`config.mk`:
```
export PLATFORM = asap7
export DESIGN_NAME = dds_spi_scheduler_flat
export DESIGN_NICKNAME = d
export VERILOG_FILES = /design/src/rtl/dds_spi_scheduler_if.sv /design/src/rtl/dds_spi_scheduler.sv /design/src/flat_wrapper.sv
export SDC_FILE = /design/constraint.sdc
export NUM_CORES = 1
export LEC_CHECK = 0
export BUFFER_PORTS_ARGS = -buffer_cell BUFx2_ASAP7_75t_R
export CAP_MARGIN = 40
export CELL_PAD_IN_SITES_DETAIL_PLACEMENT = 0
export CELL_PAD_IN_SITES_GLOBAL_PLACEMENT = 1
export CORE_MARGIN = 1
export CORE_UTILIZATION = 40
export CORNER = TC
export DETAILED_ROUTE_END_ITERATION = 6
export GPL_ROUTABILITY_DRIVEN = 0
export PLACE_DENSITY_LB_ADDON = 0.1
export SLEW_MARGIN = 20
export SYNTH_ARGS = -nofsm -noshare
export SYNTH_HDL_FRONTEND = slang
export SYNTH_SLANG_ARGS = --single-unit
```
`constraint.sdc`:
```
# times in ps, capacitances in fF
create_clock -name TenMHzExt -period 649 [get_ports TenMHzExt]
set_input_delay 162.25 -clock TenMHzExt [delete_from_list [all_inputs] [get_ports TenMHzExt]]
set_output_delay 162.25 -clock TenMHzExt [all_outputs]
set_load 10 [all_outputs]
```
`src/rtl/dds_spi_scheduler_if.sv`:
```
// Bundle of requester handshake and DDS serial-port pins for dds_spi_scheduler.
// The slave modport is the scheduler. The master modport is the requester/board side.
interface dds_spi_scheduler_if;
  logic [1:0]  req;
  logic [7:0]  addr0, addr1;
  logic [63:0] data0, data1;
  logic [2:0]  nb0, nb1;
  logic        upd0, upd1;
  logic [1:0]  ack;
  logic        busy;
  logic        SDIO;
  logic        SCLK;
  logic        CSB;
  logic        IO_UPDATE;
  logic        IO_RESET;

  modport master (
    output req, addr0, addr1, data0, data1, nb0, nb1, upd0, upd1,
    input  ack, busy, SDIO, SCLK, CSB, IO_UPDATE, IO_RESET
  );

  modport slave (
    input  req, addr0, addr1, data0, data1, nb0, nb1, upd0, upd1,
    output ack, busy, SDIO, SCLK, CSB, IO_UPDATE, IO_RESET
  );
endinterface

```
`src/rtl/dds_spi_scheduler.sv`:
```
// Round-robin scheduler that shares one DDS serial port between two register writers.
// Optional macro DDS_IORESET_EN pulses IO_RESET before every frame.
module dds_spi_scheduler #(
  parameter int unsigned CSB_SETUP  = 2,
  parameter int unsigned UPD_CYCLES = 5,
  parameter int unsigned RST_CYCLES = 5
) (
  input logic               TenMHzExt,
  input logic               reset,
  dds_spi_scheduler_if.slave bus
);

  if (CSB_SETUP < 1 || CSB_SETUP > 15 || UPD_CYCLES < 1 || UPD_CYCLES > 15 ||
      RST_CYCLES < 1 || RST_CYCLES > 15) begin : g_param_check
    $error("dds_spi_scheduler: timing parameters must lie in 1..15");
  end

  localparam logic [3:0] SETUP_LOAD = 4'(CSB_SETUP - 1);
  localparam logic [3:0] UPD_LOAD   = 4'(UPD_CYCLES - 1);
`ifdef DDS_IORESET_EN
  localparam logic [3:0] RST_LOAD   = 4'(RST_CYCLES - 1);
`endif

  typedef enum logic [2:0] {
    S_IDLE,
`ifdef DDS_IORESET_EN
    S_IORST,
`endif
    S_SETUP,
    S_SHIFT,
    S_HOLD,
    S_UPDATE,
    S_DONE
  } state_e;

  state_e      state_q;
  logic        rr_q;
  logic        gnt_q;
  logic        upd_q;
  logic [71:0] sh_q;
  logic [6:0]  bits_q;
  logic [3:0]  cnt_q;
  logic        sdio_q, sclk_q, csb_q, io_update_q, io_reset_q, busy_q;
  logic [1:0]  ack_q;

  logic        gnt_d;
  logic        upd_d;
  logic [7:0]  addr_sel;
  logic [63:0] data_sel;
  logic [2:0]  nb_sel;
  logic [71:0] sh_d;
  logic [6:0]  bits_d;

  // Grant decode and payload capture. The data is left-aligned so the first
  // data bit always sits just below the instruction byte.
  // NOTE: every always_comb output gets a value on every path; a missed
  // branch would silently infer a latch.
  always_comb begin
    gnt_d    = (bus.req == 2'b11) ? rr_q : bus.req[1];
    addr_sel = gnt_d ? bus.addr1 : bus.addr0;
    data_sel = gnt_d ? bus.data1 : bus.data0;
    nb_sel   = gnt_d ? bus.nb1   : bus.nb0;
    upd_d    = gnt_d ? bus.upd1  : bus.upd0;
    sh_d     = {addr_sel, data_sel << {3'd7 - nb_sel, 3'b000}};
    bits_d   = 7'd16 + {1'b0, nb_sel, 3'b000};
  end

  // NOTE: sequential state uses non-blocking assignments only, so every
  // register samples the pre-edge value of every other register.
  always_ff @(posedge TenMHzExt) begin
    if (reset) begin
      state_q     <= S_IDLE;
      rr_q        <= 1'b0;
      gnt_q       <= 1'b0;
      upd_q       <= 1'b0;
      sh_q        <= '0;
      bits_q      <= '0;
      cnt_q       <= '0;
      sdio_q      <= 1'b0;
      sclk_q      <= 1'b0;
      csb_q       <= 1'b1;
      io_update_q <= 1'b0;
      io_reset_q  <= 1'b0;
      ack_q       <= 2'b00;
      busy_q      <= 1'b0;
    end else begin
      case (state_q)
        S_IDLE: begin
          if (|bus.req) begin
            gnt_q  <= gnt_d;
            rr_q   <= ~gnt_d;
            sh_q   <= sh_d;
            bits_q <= bits_d;
            upd_q  <= upd_d;
            busy_q <= 1'b1;
`ifdef DDS_IORESET_EN
            state_q    <= S_IORST;
            io_reset_q <= 1'b1;
            cnt_q      <= RST_LOAD;
`else
            state_q <= S_SETUP;
            csb_q   <= 1'b0;
            sdio_q  <= sh_d[71];
            cnt_q   <= SETUP_LOAD;
`endif
          end
        end
`ifdef DDS_IORESET_EN
        S_IORST: begin
          if (cnt_q == 4'd0) begin
            state_q    <= S_SETUP;
            io_reset_q <= 1'b0;
            csb_q      <= 1'b0;
            sdio_q     <= sh_q[71];
            cnt_q      <= SETUP_LOAD;
          end else begin
            cnt_q <= cnt_q - 4'd1;
          end
        end
`endif
        S_SETUP: begin
          if (cnt_q == 4'd0) state_q <= S_SHIFT;
          else               cnt_q   <= cnt_q - 4'd1;
        end
        // sclk_q doubles as the bit phase: low = phase A, high = phase B.
        S_SHIFT: begin
          if (!sclk_q) begin
            sclk_q <= 1'b1;
          end else if (bits_q == 7'd1) begin
            state_q <= S_HOLD;
            sclk_q  <= 1'b0;
            csb_q   <= 1'b1;
            sdio_q  <= 1'b0;
          end else begin
            sclk_q <= 1'b0;
            sh_q   <= sh_q << 1;
            sdio_q <= sh_q[70];
            bits_q <= bits_q - 7'd1;
          end
        end
        S_HOLD: begin
          if (upd_q) begin
            state_q     <= S_UPDATE;
            io_update_q <= 1'b1;
            cnt_q       <= UPD_LOAD;
          end else begin
            state_q <= S_DONE;
            ack_q   <= gnt_q ? 2'b10 : 2'b01;
          end
        end
        S_UPDATE: begin
          if (cnt_q == 4'd0) begin
            state_q     <= S_DONE;
            io_update_q <= 1'b0;
            ack_q       <= gnt_q ? 2'b10 : 2'b01;
          end else begin
            cnt_q <= cnt_q - 4'd1;
          end
        end
        S_DONE: begin
          state_q <= S_IDLE;
          ack_q   <= 2'b00;
          busy_q  <= 1'b0;
        end
        default: state_q <= S_IDLE;
      endcase
    end
  end

  assign bus.SDIO      = sdio_q;
  assign bus.SCLK      = sclk_q;
  assign bus.CSB       = csb_q;
  assign bus.IO_UPDATE = io_update_q;
  assign bus.IO_RESET  = io_reset_q;
  assign bus.ack       = ack_q;
  assign bus.busy      = busy_q;

endmodule
```
`src/flat_wrapper.sv`:
```
// flat-port wrapper written by rule: the top's interface ports become plain ports
module dds_spi_scheduler_flat 
#(
  parameter int unsigned CSB_SETUP  = 2,
  parameter int unsigned UPD_CYCLES = 5,
  parameter int unsigned RST_CYCLES = 5
)
  (TenMHzExt, reset, bus_req, bus_addr0, bus_addr1, bus_data0, bus_data1, bus_nb0, bus_nb1, bus_upd0, bus_upd1, bus_ack, bus_busy, bus_SDIO, bus_SCLK, bus_CSB, bus_IO_UPDATE, bus_IO_RESET);
  dds_spi_scheduler_if bus_i ();
  input logic TenMHzExt;
  input logic reset;
  input wire logic [$bits(bus_i.req)-1:0] bus_req;
  input wire logic [$bits(bus_i.addr0)-1:0] bus_addr0;
  input wire logic [$bits(bus_i.addr1)-1:0] bus_addr1;
  input wire logic [$bits(bus_i.data0)-1:0] bus_data0;
  input wire logic [$bits(bus_i.data1)-1:0] bus_data1;
  input wire logic [$bits(bus_i.nb0)-1:0] bus_nb0;
  input wire logic [$bits(bus_i.nb1)-1:0] bus_nb1;
  input wire logic [$bits(bus_i.upd0)-1:0] bus_upd0;
  input wire logic [$bits(bus_i.upd1)-1:0] bus_upd1;
  output wire logic [$bits(bus_i.ack)-1:0] bus_ack;
  output wire logic [$bits(bus_i.busy)-1:0] bus_busy;
  output wire logic [$bits(bus_i.SDIO)-1:0] bus_SDIO;
  output wire logic [$bits(bus_i.SCLK)-1:0] bus_SCLK;
  output wire logic [$bits(bus_i.CSB)-1:0] bus_CSB;
  output wire logic [$bits(bus_i.IO_UPDATE)-1:0] bus_IO_UPDATE;
  output wire logic [$bits(bus_i.IO_RESET)-1:0] bus_IO_RESET;
  assign bus_i.req = bus_req;
  assign bus_i.addr0 = bus_addr0;
  assign bus_i.addr1 = bus_addr1;
  assign bus_i.data0 = bus_data0;
  assign bus_i.data1 = bus_data1;
  assign bus_i.nb0 = bus_nb0;
  assign bus_i.nb1 = bus_nb1;
  assign bus_i.upd0 = bus_upd0;
  assign bus_i.upd1 = bus_upd1;
  assign bus_ack = bus_i.ack;
  assign bus_busy = bus_i.busy;
  assign bus_SDIO = bus_i.SDIO;
  assign bus_SCLK = bus_i.SCLK;
  assign bus_CSB = bus_i.CSB;
  assign bus_IO_UPDATE = bus_i.IO_UPDATE;
  assign bus_IO_RESET = bus_i.IO_RESET;
  dds_spi_scheduler #(.CSB_SETUP(CSB_SETUP), .UPD_CYCLES(UPD_CYCLES), .RST_CYCLES(RST_CYCLES)) u_core (.TenMHzExt(TenMHzExt), .reset(reset), .bus(bus_i));
endmodule
```
# == Word-level counts from Yosys, hierarchy flattened ==
# Index checks and enable logic that the tools add are counted.
# word_totals
output_inout_bits,8
wordCells,95
ff_bits,95
inputBits,156
# classes
muxes,42
reduce_logical,18
n_addsub,4
shifts,1
n_bitwise,1
n_eq_ne,16
# ops
cell,count
$mux 71,3
$pmux 71 s2,1
$mux 64,1
$shl 64x6->64,1
$mux 7,3
$mux 3,6
$pmux 3 s5,1
$pmux 7 s2,1
$mux 1,13
$mux 4,3
$ne 2x1->1 const B,6
$pmux 4 s3,1
$reduce_and 4->1,3
$reduce_and 3->1,3
$mux 8,1
$pmux 1 s2,4
$add 5x6->7 const A,1
$eq 7x1->1 const B,1
$sub 7x1->7 const B,1
$eq 3x2->1 const B,2
$eq 3x3->1 const B,2
$mux 2,3
$ne 2x2->1 const B,3
$pmux 2 s3,1
12 further kinds,17

# == Longest topological paths before layout ==
# Gate-level depths: netlist of run 1.
# logic_depth
depth_word,7
depth_mapped,10
ltp_nobuf,6

# == Worst setup path before layout of run 1 ==
# Ideal clock, no wire load.
# synth_path
kind,input -> register
from,in bus_req[1]
to,reg u_core.bits_q[5]
t_required_ps,643.3
path_slack_ps,250.6
arrival_ps,392.8
setup_ps,5.7
stages,9
path_cell_list,BUFx6f INVx3 OR3x2 NAND2x1 BUFx3 BUFx3 XNOR2x2 OA211x2 OA21x2
# synth_via
elab_chain_len,6
word_cells_on_any_way,9
# synth_lines
item,line_no,rtl
start: declaration,flat_wrapper.sv:12,input wire logic [$bits(bus_i.req)-1:0] bus_req;
$eq 2x2->1,dds_spi_scheduler.sv:59,gnt_d = (bus.req == 2'b11) ? rr_q : bus.req[1];
$mux 1,dds_spi_scheduler.sv:59,
$mux 3,dds_spi_scheduler.sv:62,nb_sel = gnt_d ? bus.nb1 : bus.nb0;
$add 5x6->7,dds_spi_scheduler.sv:65,"bits_d = 7'd16 + {1'b0, nb_sel, 3'b000};"
$mux 7,dds_spi_scheduler.sv:89,if (|bus.req) begin
$pmux 7 s2,dds_spi_scheduler.sv:87,case (state_q)
end signal: assignment,dds_spi_scheduler.sv:93,bits_q <= bits_d;
end signal: assignment,dds_spi_scheduler.sv:138,bits_q <= bits_q - 7'd1;
end: declaration,dds_spi_scheduler.sv:41,logic [6:0] bits_q;
# Several ways; a longest one is shown, not always the timed one. The select of a mux whose other input is x is not followed.
# A chain may end at the register's enable or synchronous reset.

# == Worst setup path in the final report of run 1 ==
# layout_path
from,in bus_req[1]
to,reg u_core.sh_q[22]
# layout_via
elab_chain_len,7
word_cells_on_any_way,11
# layout_lines
item,line_no,rtl
$eq 2x2->1,dds_spi_scheduler.sv:59,
$mux 1,dds_spi_scheduler.sv:59,
$mux 3,dds_spi_scheduler.sv:62,
$sub 3x3->3,dds_spi_scheduler.sv:64,"sh_d = {addr_sel, data_sel << {3'd7 - nb_sel, 3'b000}};"
$shl 64x6->64,dds_spi_scheduler.sv:64,
$mux 71,dds_spi_scheduler.sv:89,
$pmux 71 s2,dds_spi_scheduler.sv:87,
end signal: assignment,dds_spi_scheduler.sv:136,sh_q <= sh_q << 1;
end: declaration,dds_spi_scheduler.sv:40,logic [71:0] sh_q;
# Several ways; a longest one is shown, not always the timed one. The select of a mux whose other input is x is not followed.

==> results of run 1 <==
state kept, by name, summed over array words and instances (netlist names):
name and count:
u_core.sh_q 71, u_core.bits_q 7, u_core.cnt_q 4, u_core.state_q 3, u_core.bus.ack 2, u_core.bus.CSB 1, u_core.bus.IO_UPDATE 1, u_core.bus.SCLK 1
u_core.bus.SDIO 1, u_core.bus.busy 1, u_core.gnt_q 1, u_core.rr_q 1, u_core.upd_q 1
how the worst max path moves through the flow:
stage / end / slack [ps] / depth (start not counted)
floorplan: u_core.bits_q[5] / 251 / 9
global placement: u_core.sh_q[22] / 87 / 7
detailed placement: u_core.sh_q[22] / 86 / 7
CTS: u_core.sh_q[21] / 158 / 7
global route: u_core.sh_q[20] / 147 / 7
finish: u_core.sh_q[22] / 154 / 7
placed cells by master (no fill, tap or decap), drive strengths merged:
cell type and instances:
AND2 95, AND3 67, AND4 7, AO21 133, AO22 17, AO221 94
AO32 24, AOI21 23, AOI211 25, AOI22 2, AOI221 10, BUF 199
DFFHQN 95, INV 44, NAND2 68, NAND3 1, NOR2 20, NOR3 1
OA21 80, OA211 58, OA22 7, OAI21 22, OAI22 2, OR2 9
OR3 22, OR4 1, TIELO 1, XNOR2 2, XOR2 1
power by group through the flow:
stage | logic (W) | clock network, W | registers (W)
detailed placement | 0.000566 | 0 | 0.000347
global placement | 0.000566 | 0 | 0.000348
floorplan | 0.000509 | 0 | 0.000334
global route | 0.000596 | 0.000127 | 0.000343
CTS | 0.000567 | 0.000123 | 0.000339
finish | 0.000570 | 0.000121 | 0.000339
kinds of logic (layout without fill, tap and decap cells):
family | Yosys count | in the layout | synth area share
AO/OA/AOI/OAI | 497 | 497 | 0.473
flip-flops | 95 | 95 | 0.224
AND/OR/NAND/NOR | 291 | 291 | 0.211
XOR/XNOR | 3 | 3 | 0.00389
buffers and inverters | 158 | 243 | 0.0877
other | 1 | 1 | 0.000353
synthesized netlist by cell type (15+ instances only):
library cell,instances
AND2x2,93
AND3x1,67
AO21x1,132
AO221x1,94
AO22x1,17
AO32x1,24
AOI211x1,25
AOI21x1,23
BUFx2,93
BUFx3,15
DFFHQNx1,95
INVx1,42
NAND2x1,64
NOR2x1,20
OA211x2,58
OA21x2,80
OAI21x1,22
OR3x1,21
metal layers:
layer  share of wire  vias to the layer above
M7                 0                        -
M6                 0                        0
M1                 -                     4109
M3              0.44                      881
M2              0.41                     5979
M5             0.027                        0
M4              0.12                       78
cell type report:
| type | count | area, um^2 | area share |
|---|---|---|---|
| clock buffers | 16 | 2.14 | 0.0159 |
| inverters | 44 | 1.97 | 0.0146 |
| multi-input cells | 791 | 85.1 | 0.633 |
| flip-flops and latches | 95 | 27.7 | 0.206 |
| well taps | 128 | 3.73 | 0.0278 |
| tie cells | 1 | 0.0437 | 0.000325 |
| repair buffers | 183 | 13.8 | 0.102 |
critical path: stages:
cell and delay (ps):
BUFx2 42, BUFx3 82, AO21x1 85, AOI221x1 59, AO22x1 46, AO221x1 32, OA211x2 35
metrics by stage:
step / setup WS [ps] / total power (W)
detailed placement: 86.3 / 0.000913
global placement: 86.7 / 0.000914
floorplan: 251 / 0.000843
finish: 154 / 0.00103
CTS: 158 / 0.00103
global route: 147 / 0.00107
==> metrics.md, run 1 <==
| Metric | Value |
|---|---|
| Status | complete, no violations |
| Finished Cell Area | between 100 and 150 um^2 |
| Max frequency | about 2.0 GHz |
| Setup bufs post-CTS | 0 |
| Hold Path Origin | u_core.sh_q[65] |
| Placed Cells | 1242 |
| Critical path endpoint category | register |
| Fraction of power consumed by sequential logic | 0.329 |
| Min cycle time layout | between 400 and 500 ps |
| Rows | 64 |
| Fin cells | about 1300 |
| Routed len/inst | 3.15 um |
| Slew Viols, Final | 0 |
| Die ar. | approximately 380 um^2 |
| Root buf cell | BUFx4 |
| CP Data Arrival Time | ~560 ps |
| Switching portion of total power | 0.400 |
| Pwr Density | 7660 nW/um^2 |
| Starting Density | 0.408 |
| CTS H-tree lvls | 3 |
| Max-Slew Margin vs Limit | 0.446 |
| First-pass GRT wire length | 5750 um |
| Maximum VDD drop | a little over 2 mV |
| Grt ovf | 0 |
| DRT Pass-1 Iters | 5 |
| Setup TNS | 0 ps |
| M3 Routed Length | around 1800 um |
| Via-to-Cell Ratio | approximately 8.8 |
| Post-Route WL | just under 4000 um |
| Cts hold-fix bufs | 0 |
| Worst skew pair latency | 67 ps |
| Internal cell power | 0.000618 W |
| Final hold vios | 0 |
| Hpwl dp | just under 3000 um |
| Gate power share | 0.553 |
| Util after Layout | 0.444 |
| Vias in the first global route | between 9000 and 10000 |
| Inserted Clock Buffers | 9 |
| Worst EP required | between 700 and 800 ps |
| CTS tree | built |
| Reg2Reg Depth | 7 |
| Largest net degree at the start of global routing | 65 |
| Most used routing layer | M2 |
| P&R area growth vs syn | 8.70% |
| Max Root-Sink Buffers | 2 |
| Routed wl M4 | around 500 um |
| Worst Hold Path Cells | 1 |
| Ports | between 150 and 200 |
| Core area | around 300 um^2 |
| Worst r2r dst | u_core.sh_q[15] |
| Port Buffer Count | 162 |
| LEAKAGE | about 100 nW |
| Hold slack | 57.1 ps |
| R2R Setup Slk | between 150 and 200 ps |
| Post-CTS sizing | 0 |
| Dpl cell area | roughly 130 um^2 |
| Max Cap Viol | 0 |
| # diodes | 0 |
| Top cell type's share of synthesized area | 0.224 |
| Die W | roughly 20 um |
| Crit Path Class | primary input to register |
| Syn_nets | roughly 1200 |
| Worst-margin pin slew | about 180 ps |
| Clock sink count | 95 |
| Async set-reset flop share out of synthesis | 0 |
| Leading area contributor after synthesis | DFFHQNx1 |
| Vias | about 11000 |
| Seq/Total Area, Yosys | 0.224 |
| Clk pin slew, worst setup/hold paths | between 20 and 30 ps |
| Net switching power | 0.000412 W |
| Yosys reg bits | 95 |
| Post-synth top flop | DFFHQNx1 |
| Global-route usage over all layers | 0.121 |
| Area contributors post-synth | DFFHQNx1 (22%), AO221x1 (11%), AO21x1 (9.3%) |
| Type of origin of the critical path | primary input |
| RSZ-0062 raised after global routing | false |
| NumNets Final | roughly 1300 |
| CP startpoint | bus_req[1] |
| Starting DRC count in detailed routing | around 400 |
| Worst Clk Skew | roughly 4.2 ps |
| Hold WC Path Type | register to register |
| WL M2 | 1600 um |
| Crit Path Max Fanout | 64 |
| FF-to-FF Start | u_core.state_q[0] |
| Fill cells | approximately 1700 |
| Share of layout cells above drive strength 1 | 0.406 |
| ANT nets after route | 0 |
| Final setup vio count | 0 |
| GRT M3 Usage | 0.218 |
| Die height | about 20 um |
| # DRC | 0 |
| GR Layer Usage M2 | 0.308 |
| Synth unique cells | 38 |
| Ys Warns | 1 |
| Hold EP | u_core.sh_q[65] |
| Mapped Cells | approximately 1000 |
| Tcrit/Tclk final | 0.763 |
| Clock power frac | 0.118 |
| M4 usage | 0.0385 |
| Synth Cell Area | 124 um^2 |
| Syn avg cell area | about 0.12 um^2 |
Power figures use the tool's default switching activity.
==> run 2, diff against run 1 <==
- clock period: 649 -> 410 ps (I/O delays scaled with it)
==> metrics.md, run 2 (synthesis gave the netlist of run 1 again) <==
| Metric | Value |
|---|---|
| Core area | 303 um^2 (unchanged) |
| Post-CTS sizing | 0 (unchanged) |
| Dpl cell area | 135 um^2 (was 132 um^2) |
| Via-to-Cell Ratio | 8.70 (was 8.78) |
| Share of layout cells above drive strength 1 | 0.417 (was 0.406) |
| CP max stage cell | DFFHQNx1 (was AO21x1) |
| Gate power share | 0.564 (was 0.553) |
| Cts hold-fix bufs | 0 (unchanged) |
| Type of origin of the critical path | register (was primary input) |
| Min cycle time layout | ~340 ps |
| Setup bufs post-CTS | 0 (unchanged) |
| CTS tree | built (unchanged) |
| Final hold vios | 0 (unchanged) |
| Net switching power | 0.000659 W (was 0.000412 W) |
| LEAKAGE | 108 nW (was 104 nW) |
| Clk pin slew, worst setup/hold paths | 32 ps (was 26 ps) |
| Commonest non-fill, non-tap cell in the layout | BUFx2 (unchanged) |
| Starting Density | 0.408 (unchanged) |
| Max Root-Sink Buffers | 2 (unchanged) |
| Most frequent CP cell | NAND2x2 |
| P&R area growth vs syn | 10.7% (was 8.70%) |
| Die W | 19.6 um (unchanged) |
| Rows | 64 (unchanged) |
| # DRC | 0 (unchanged) |
| Clock sink count | 95 (unchanged) |
| Final setup vio count | 0 (unchanged) |
| Internal cell power | 0.000980 W (was 0.000618 W) |
| Worst Clk Skew | 5.35 ps (was 4.22 ps) |
| # diodes | 0 (unchanged) |
| Die ar. | 384 um^2 (unchanged) |
| Hold WC Path Type | register to register (unchanged) |
| CP peak stage delay | 76 ps (was 85 ps) |
| Maximum VDD drop | 3.57 mV (was 2.05 mV) |
| Port Buffer Count | 162 (unchanged) |
| Max frequency | about 3 GHz |
| Global-route usage over all layers | 0.120 (was 0.121) |
| Slew Viols, Final | 0 (unchanged) |
| ANT nets after route | 0 (unchanged) |
| Max Cap Viol | 0 (unchanged) |
| Status | complete, no violations (unchanged) |
| Fill cells | 1697 (was 1725) |
| Crit Path Class | register to register (was primary input to register) |
| Tcrit/Tclk final | 0.831 |
| Die height | 19.6 um (unchanged) |
| Pwr Density | 12000 nW/um^2 (was 7660 nW/um^2) |
| Switching portion of total power | 0.402 (was 0.400) |
| CTS H-tree lvls | 3 (unchanged) |
| Finished Cell Area | 137 um^2 (was 135 um^2) |
| Fraction of power consumed by sequential logic | 0.322 (was 0.329) |
| Critical-path cell list | NAND2x2, BUFx6f, AND3x1, OA21x2, BUFx3, NAND2x2, OA211x2, AOI211x1 (was BUFx2, BUFx3, AO21x1, AOI221x1, AO22x1, AO221x1, OA211x2) |
| RSZ-0062 raised after global routing | false (unchanged) |
| Crit Path Max Fanout | 34 (was 64) |
| Inserted Clock Buffers | 9 (unchanged) |
| CP Data Arrival Time | 392 ps (was 557 ps) |
| Worst EP required | 462 ps (was 711 ps) |
| Starting DRC count in detailed routing | 477 (was 405) |
| Ports | 164 (unchanged) |
| Worst-margin pin slew | 149 ps (was 177 ps) |
| Max-Slew Margin vs Limit | 0.533 (was 0.446) |
| Setup TNS | 0 ps (unchanged) |
| Post-Route WL | 3940 um (was 3960 um) |
| Root buf cell | BUFx4 (unchanged) |
| Vias | 11100 (was 11000) |
| First-pass GRT wire length | 5730 um (was 5750 um) |
| Commonest cells after routing, fill and taps aside | BUFx2 (163), AO21x1 (132), DFFHQNx1 (95) (was BUFx2 (164), AO21x1 (132), DFFHQNx1 (95)) |
| Largest net degree at the start of global routing | 67 (was 65) |
| Largest register FFs | 71 (unchanged) |
| Biggest regs | u_core.sh_q (71), u_core.bits_q (7), u_core.cnt_q (4) (unchanged) |
| Vias in the first global route | 9660 (was 9525) |
| Hpwl dp | 2990 um (was 2960 um) |
| DRT Pass-1 Iters | 6 (was 5) |
| Critical path endpoint category | register (unchanged) |
| Routed len/inst | 3.08 um (was 3.15 um) |
| NumNets Final | 1302 (was 1281) |
| Reg with most FFs | u_core.sh_q (unchanged) |
| Clock power frac | 0.114 (was 0.118) |
| Worst skew pair latency | 69 ps (was 67 ps) |
| Grt ovf | 0 (unchanged) |
## run 2: power groups by stage
stage / clock network [W] / registers (W) / logic (W)
after floorplan: 0 / 0.000529 / 0.000805
after global placement: 0 / 0.000542 / 0.000922
after detailed placement: 0 / 0.000541 / 0.000920
after CTS: 0.000187 / 0.000528 / 0.000922
after global routing: 0.000195 / 0.000534 / 0.000965
final: 0.000186 / 0.000528 / 0.000925
## run 2: worst max-delay path, delay by kind of cell (launching register included)
family / cells / cell delay (ps)
DFF: 1 / 76
AOI/OAI and AO/OA: 3 / 81
buffers and inverters: 2 / 66
and+or+nand+nor: 3 / 91
## run 2: per-stage QoR
| step | std cells | hold WS, ps | total power (W) | setup slack, ps | utilization |
|---|---|---|---|---|---|
| 2_1_floorplan | 1045 | 55.4 | 0.00133 | 71.3 | - |
| 4_1_cts | 1279 | 57.4 | 0.00164 | 69.4 | 0.452 |
| 3_5_place_dp | 1263 | 57.0 | 0.00146 | 17.3 | 0.445 |
| 3_3_place_gp | 1263 | 57.2 | 0.00146 | 19.7 | 0.445 |
| 6_report | 1279 | 56.5 | 0.00164 | 69.4 | 0.452 |
| 5_1_grt | 1279 | 59.3 | 0.00169 | 57.4 | 0.452 |
## run 2: final cells by class
cell class / instances / area (um^2) / share of cell area
multi-input cells: 791 / 85.1 / 0.622
flip-flops and latches: 95 / 27.7 / 0.202
repair buffers: 204 / 16.4 / 0.119
well taps: 128 / 3.73 / 0.0273
inverters: 44 / 1.97 / 0.0144
clock buffers: 13 / 1.75 / 0.0128
clock inverters: 3 / 0.248 / 0.00181
tie cells: 1 / 0.0437 / 0.000319
## run 2: path summary, 6_finish.rpt
check	from	endpoint	slack [ps]	cells after the start
worst min-delay path	u_core.sh_q[69]	u_core.sh_q[69]	57	1
worst min register to register	u_core.sh_q[69]	u_core.sh_q[69]	57	1
worst max-delay path	u_core.rr_q	u_core.sh_q[12]	69	8
worst max register to register	u_core.rr_q	u_core.sh_q[12]	69	8
## run 2: layer usage
layer  global-route usage  vias up  wire, um
M4                 0.0383       79       472
M3                  0.226      883      1800
M5                 0.0252        0        98
M2                  0.296     6016      1570
M7                      0        -         0
M1                      -     4151         -
M6                      0        0         0
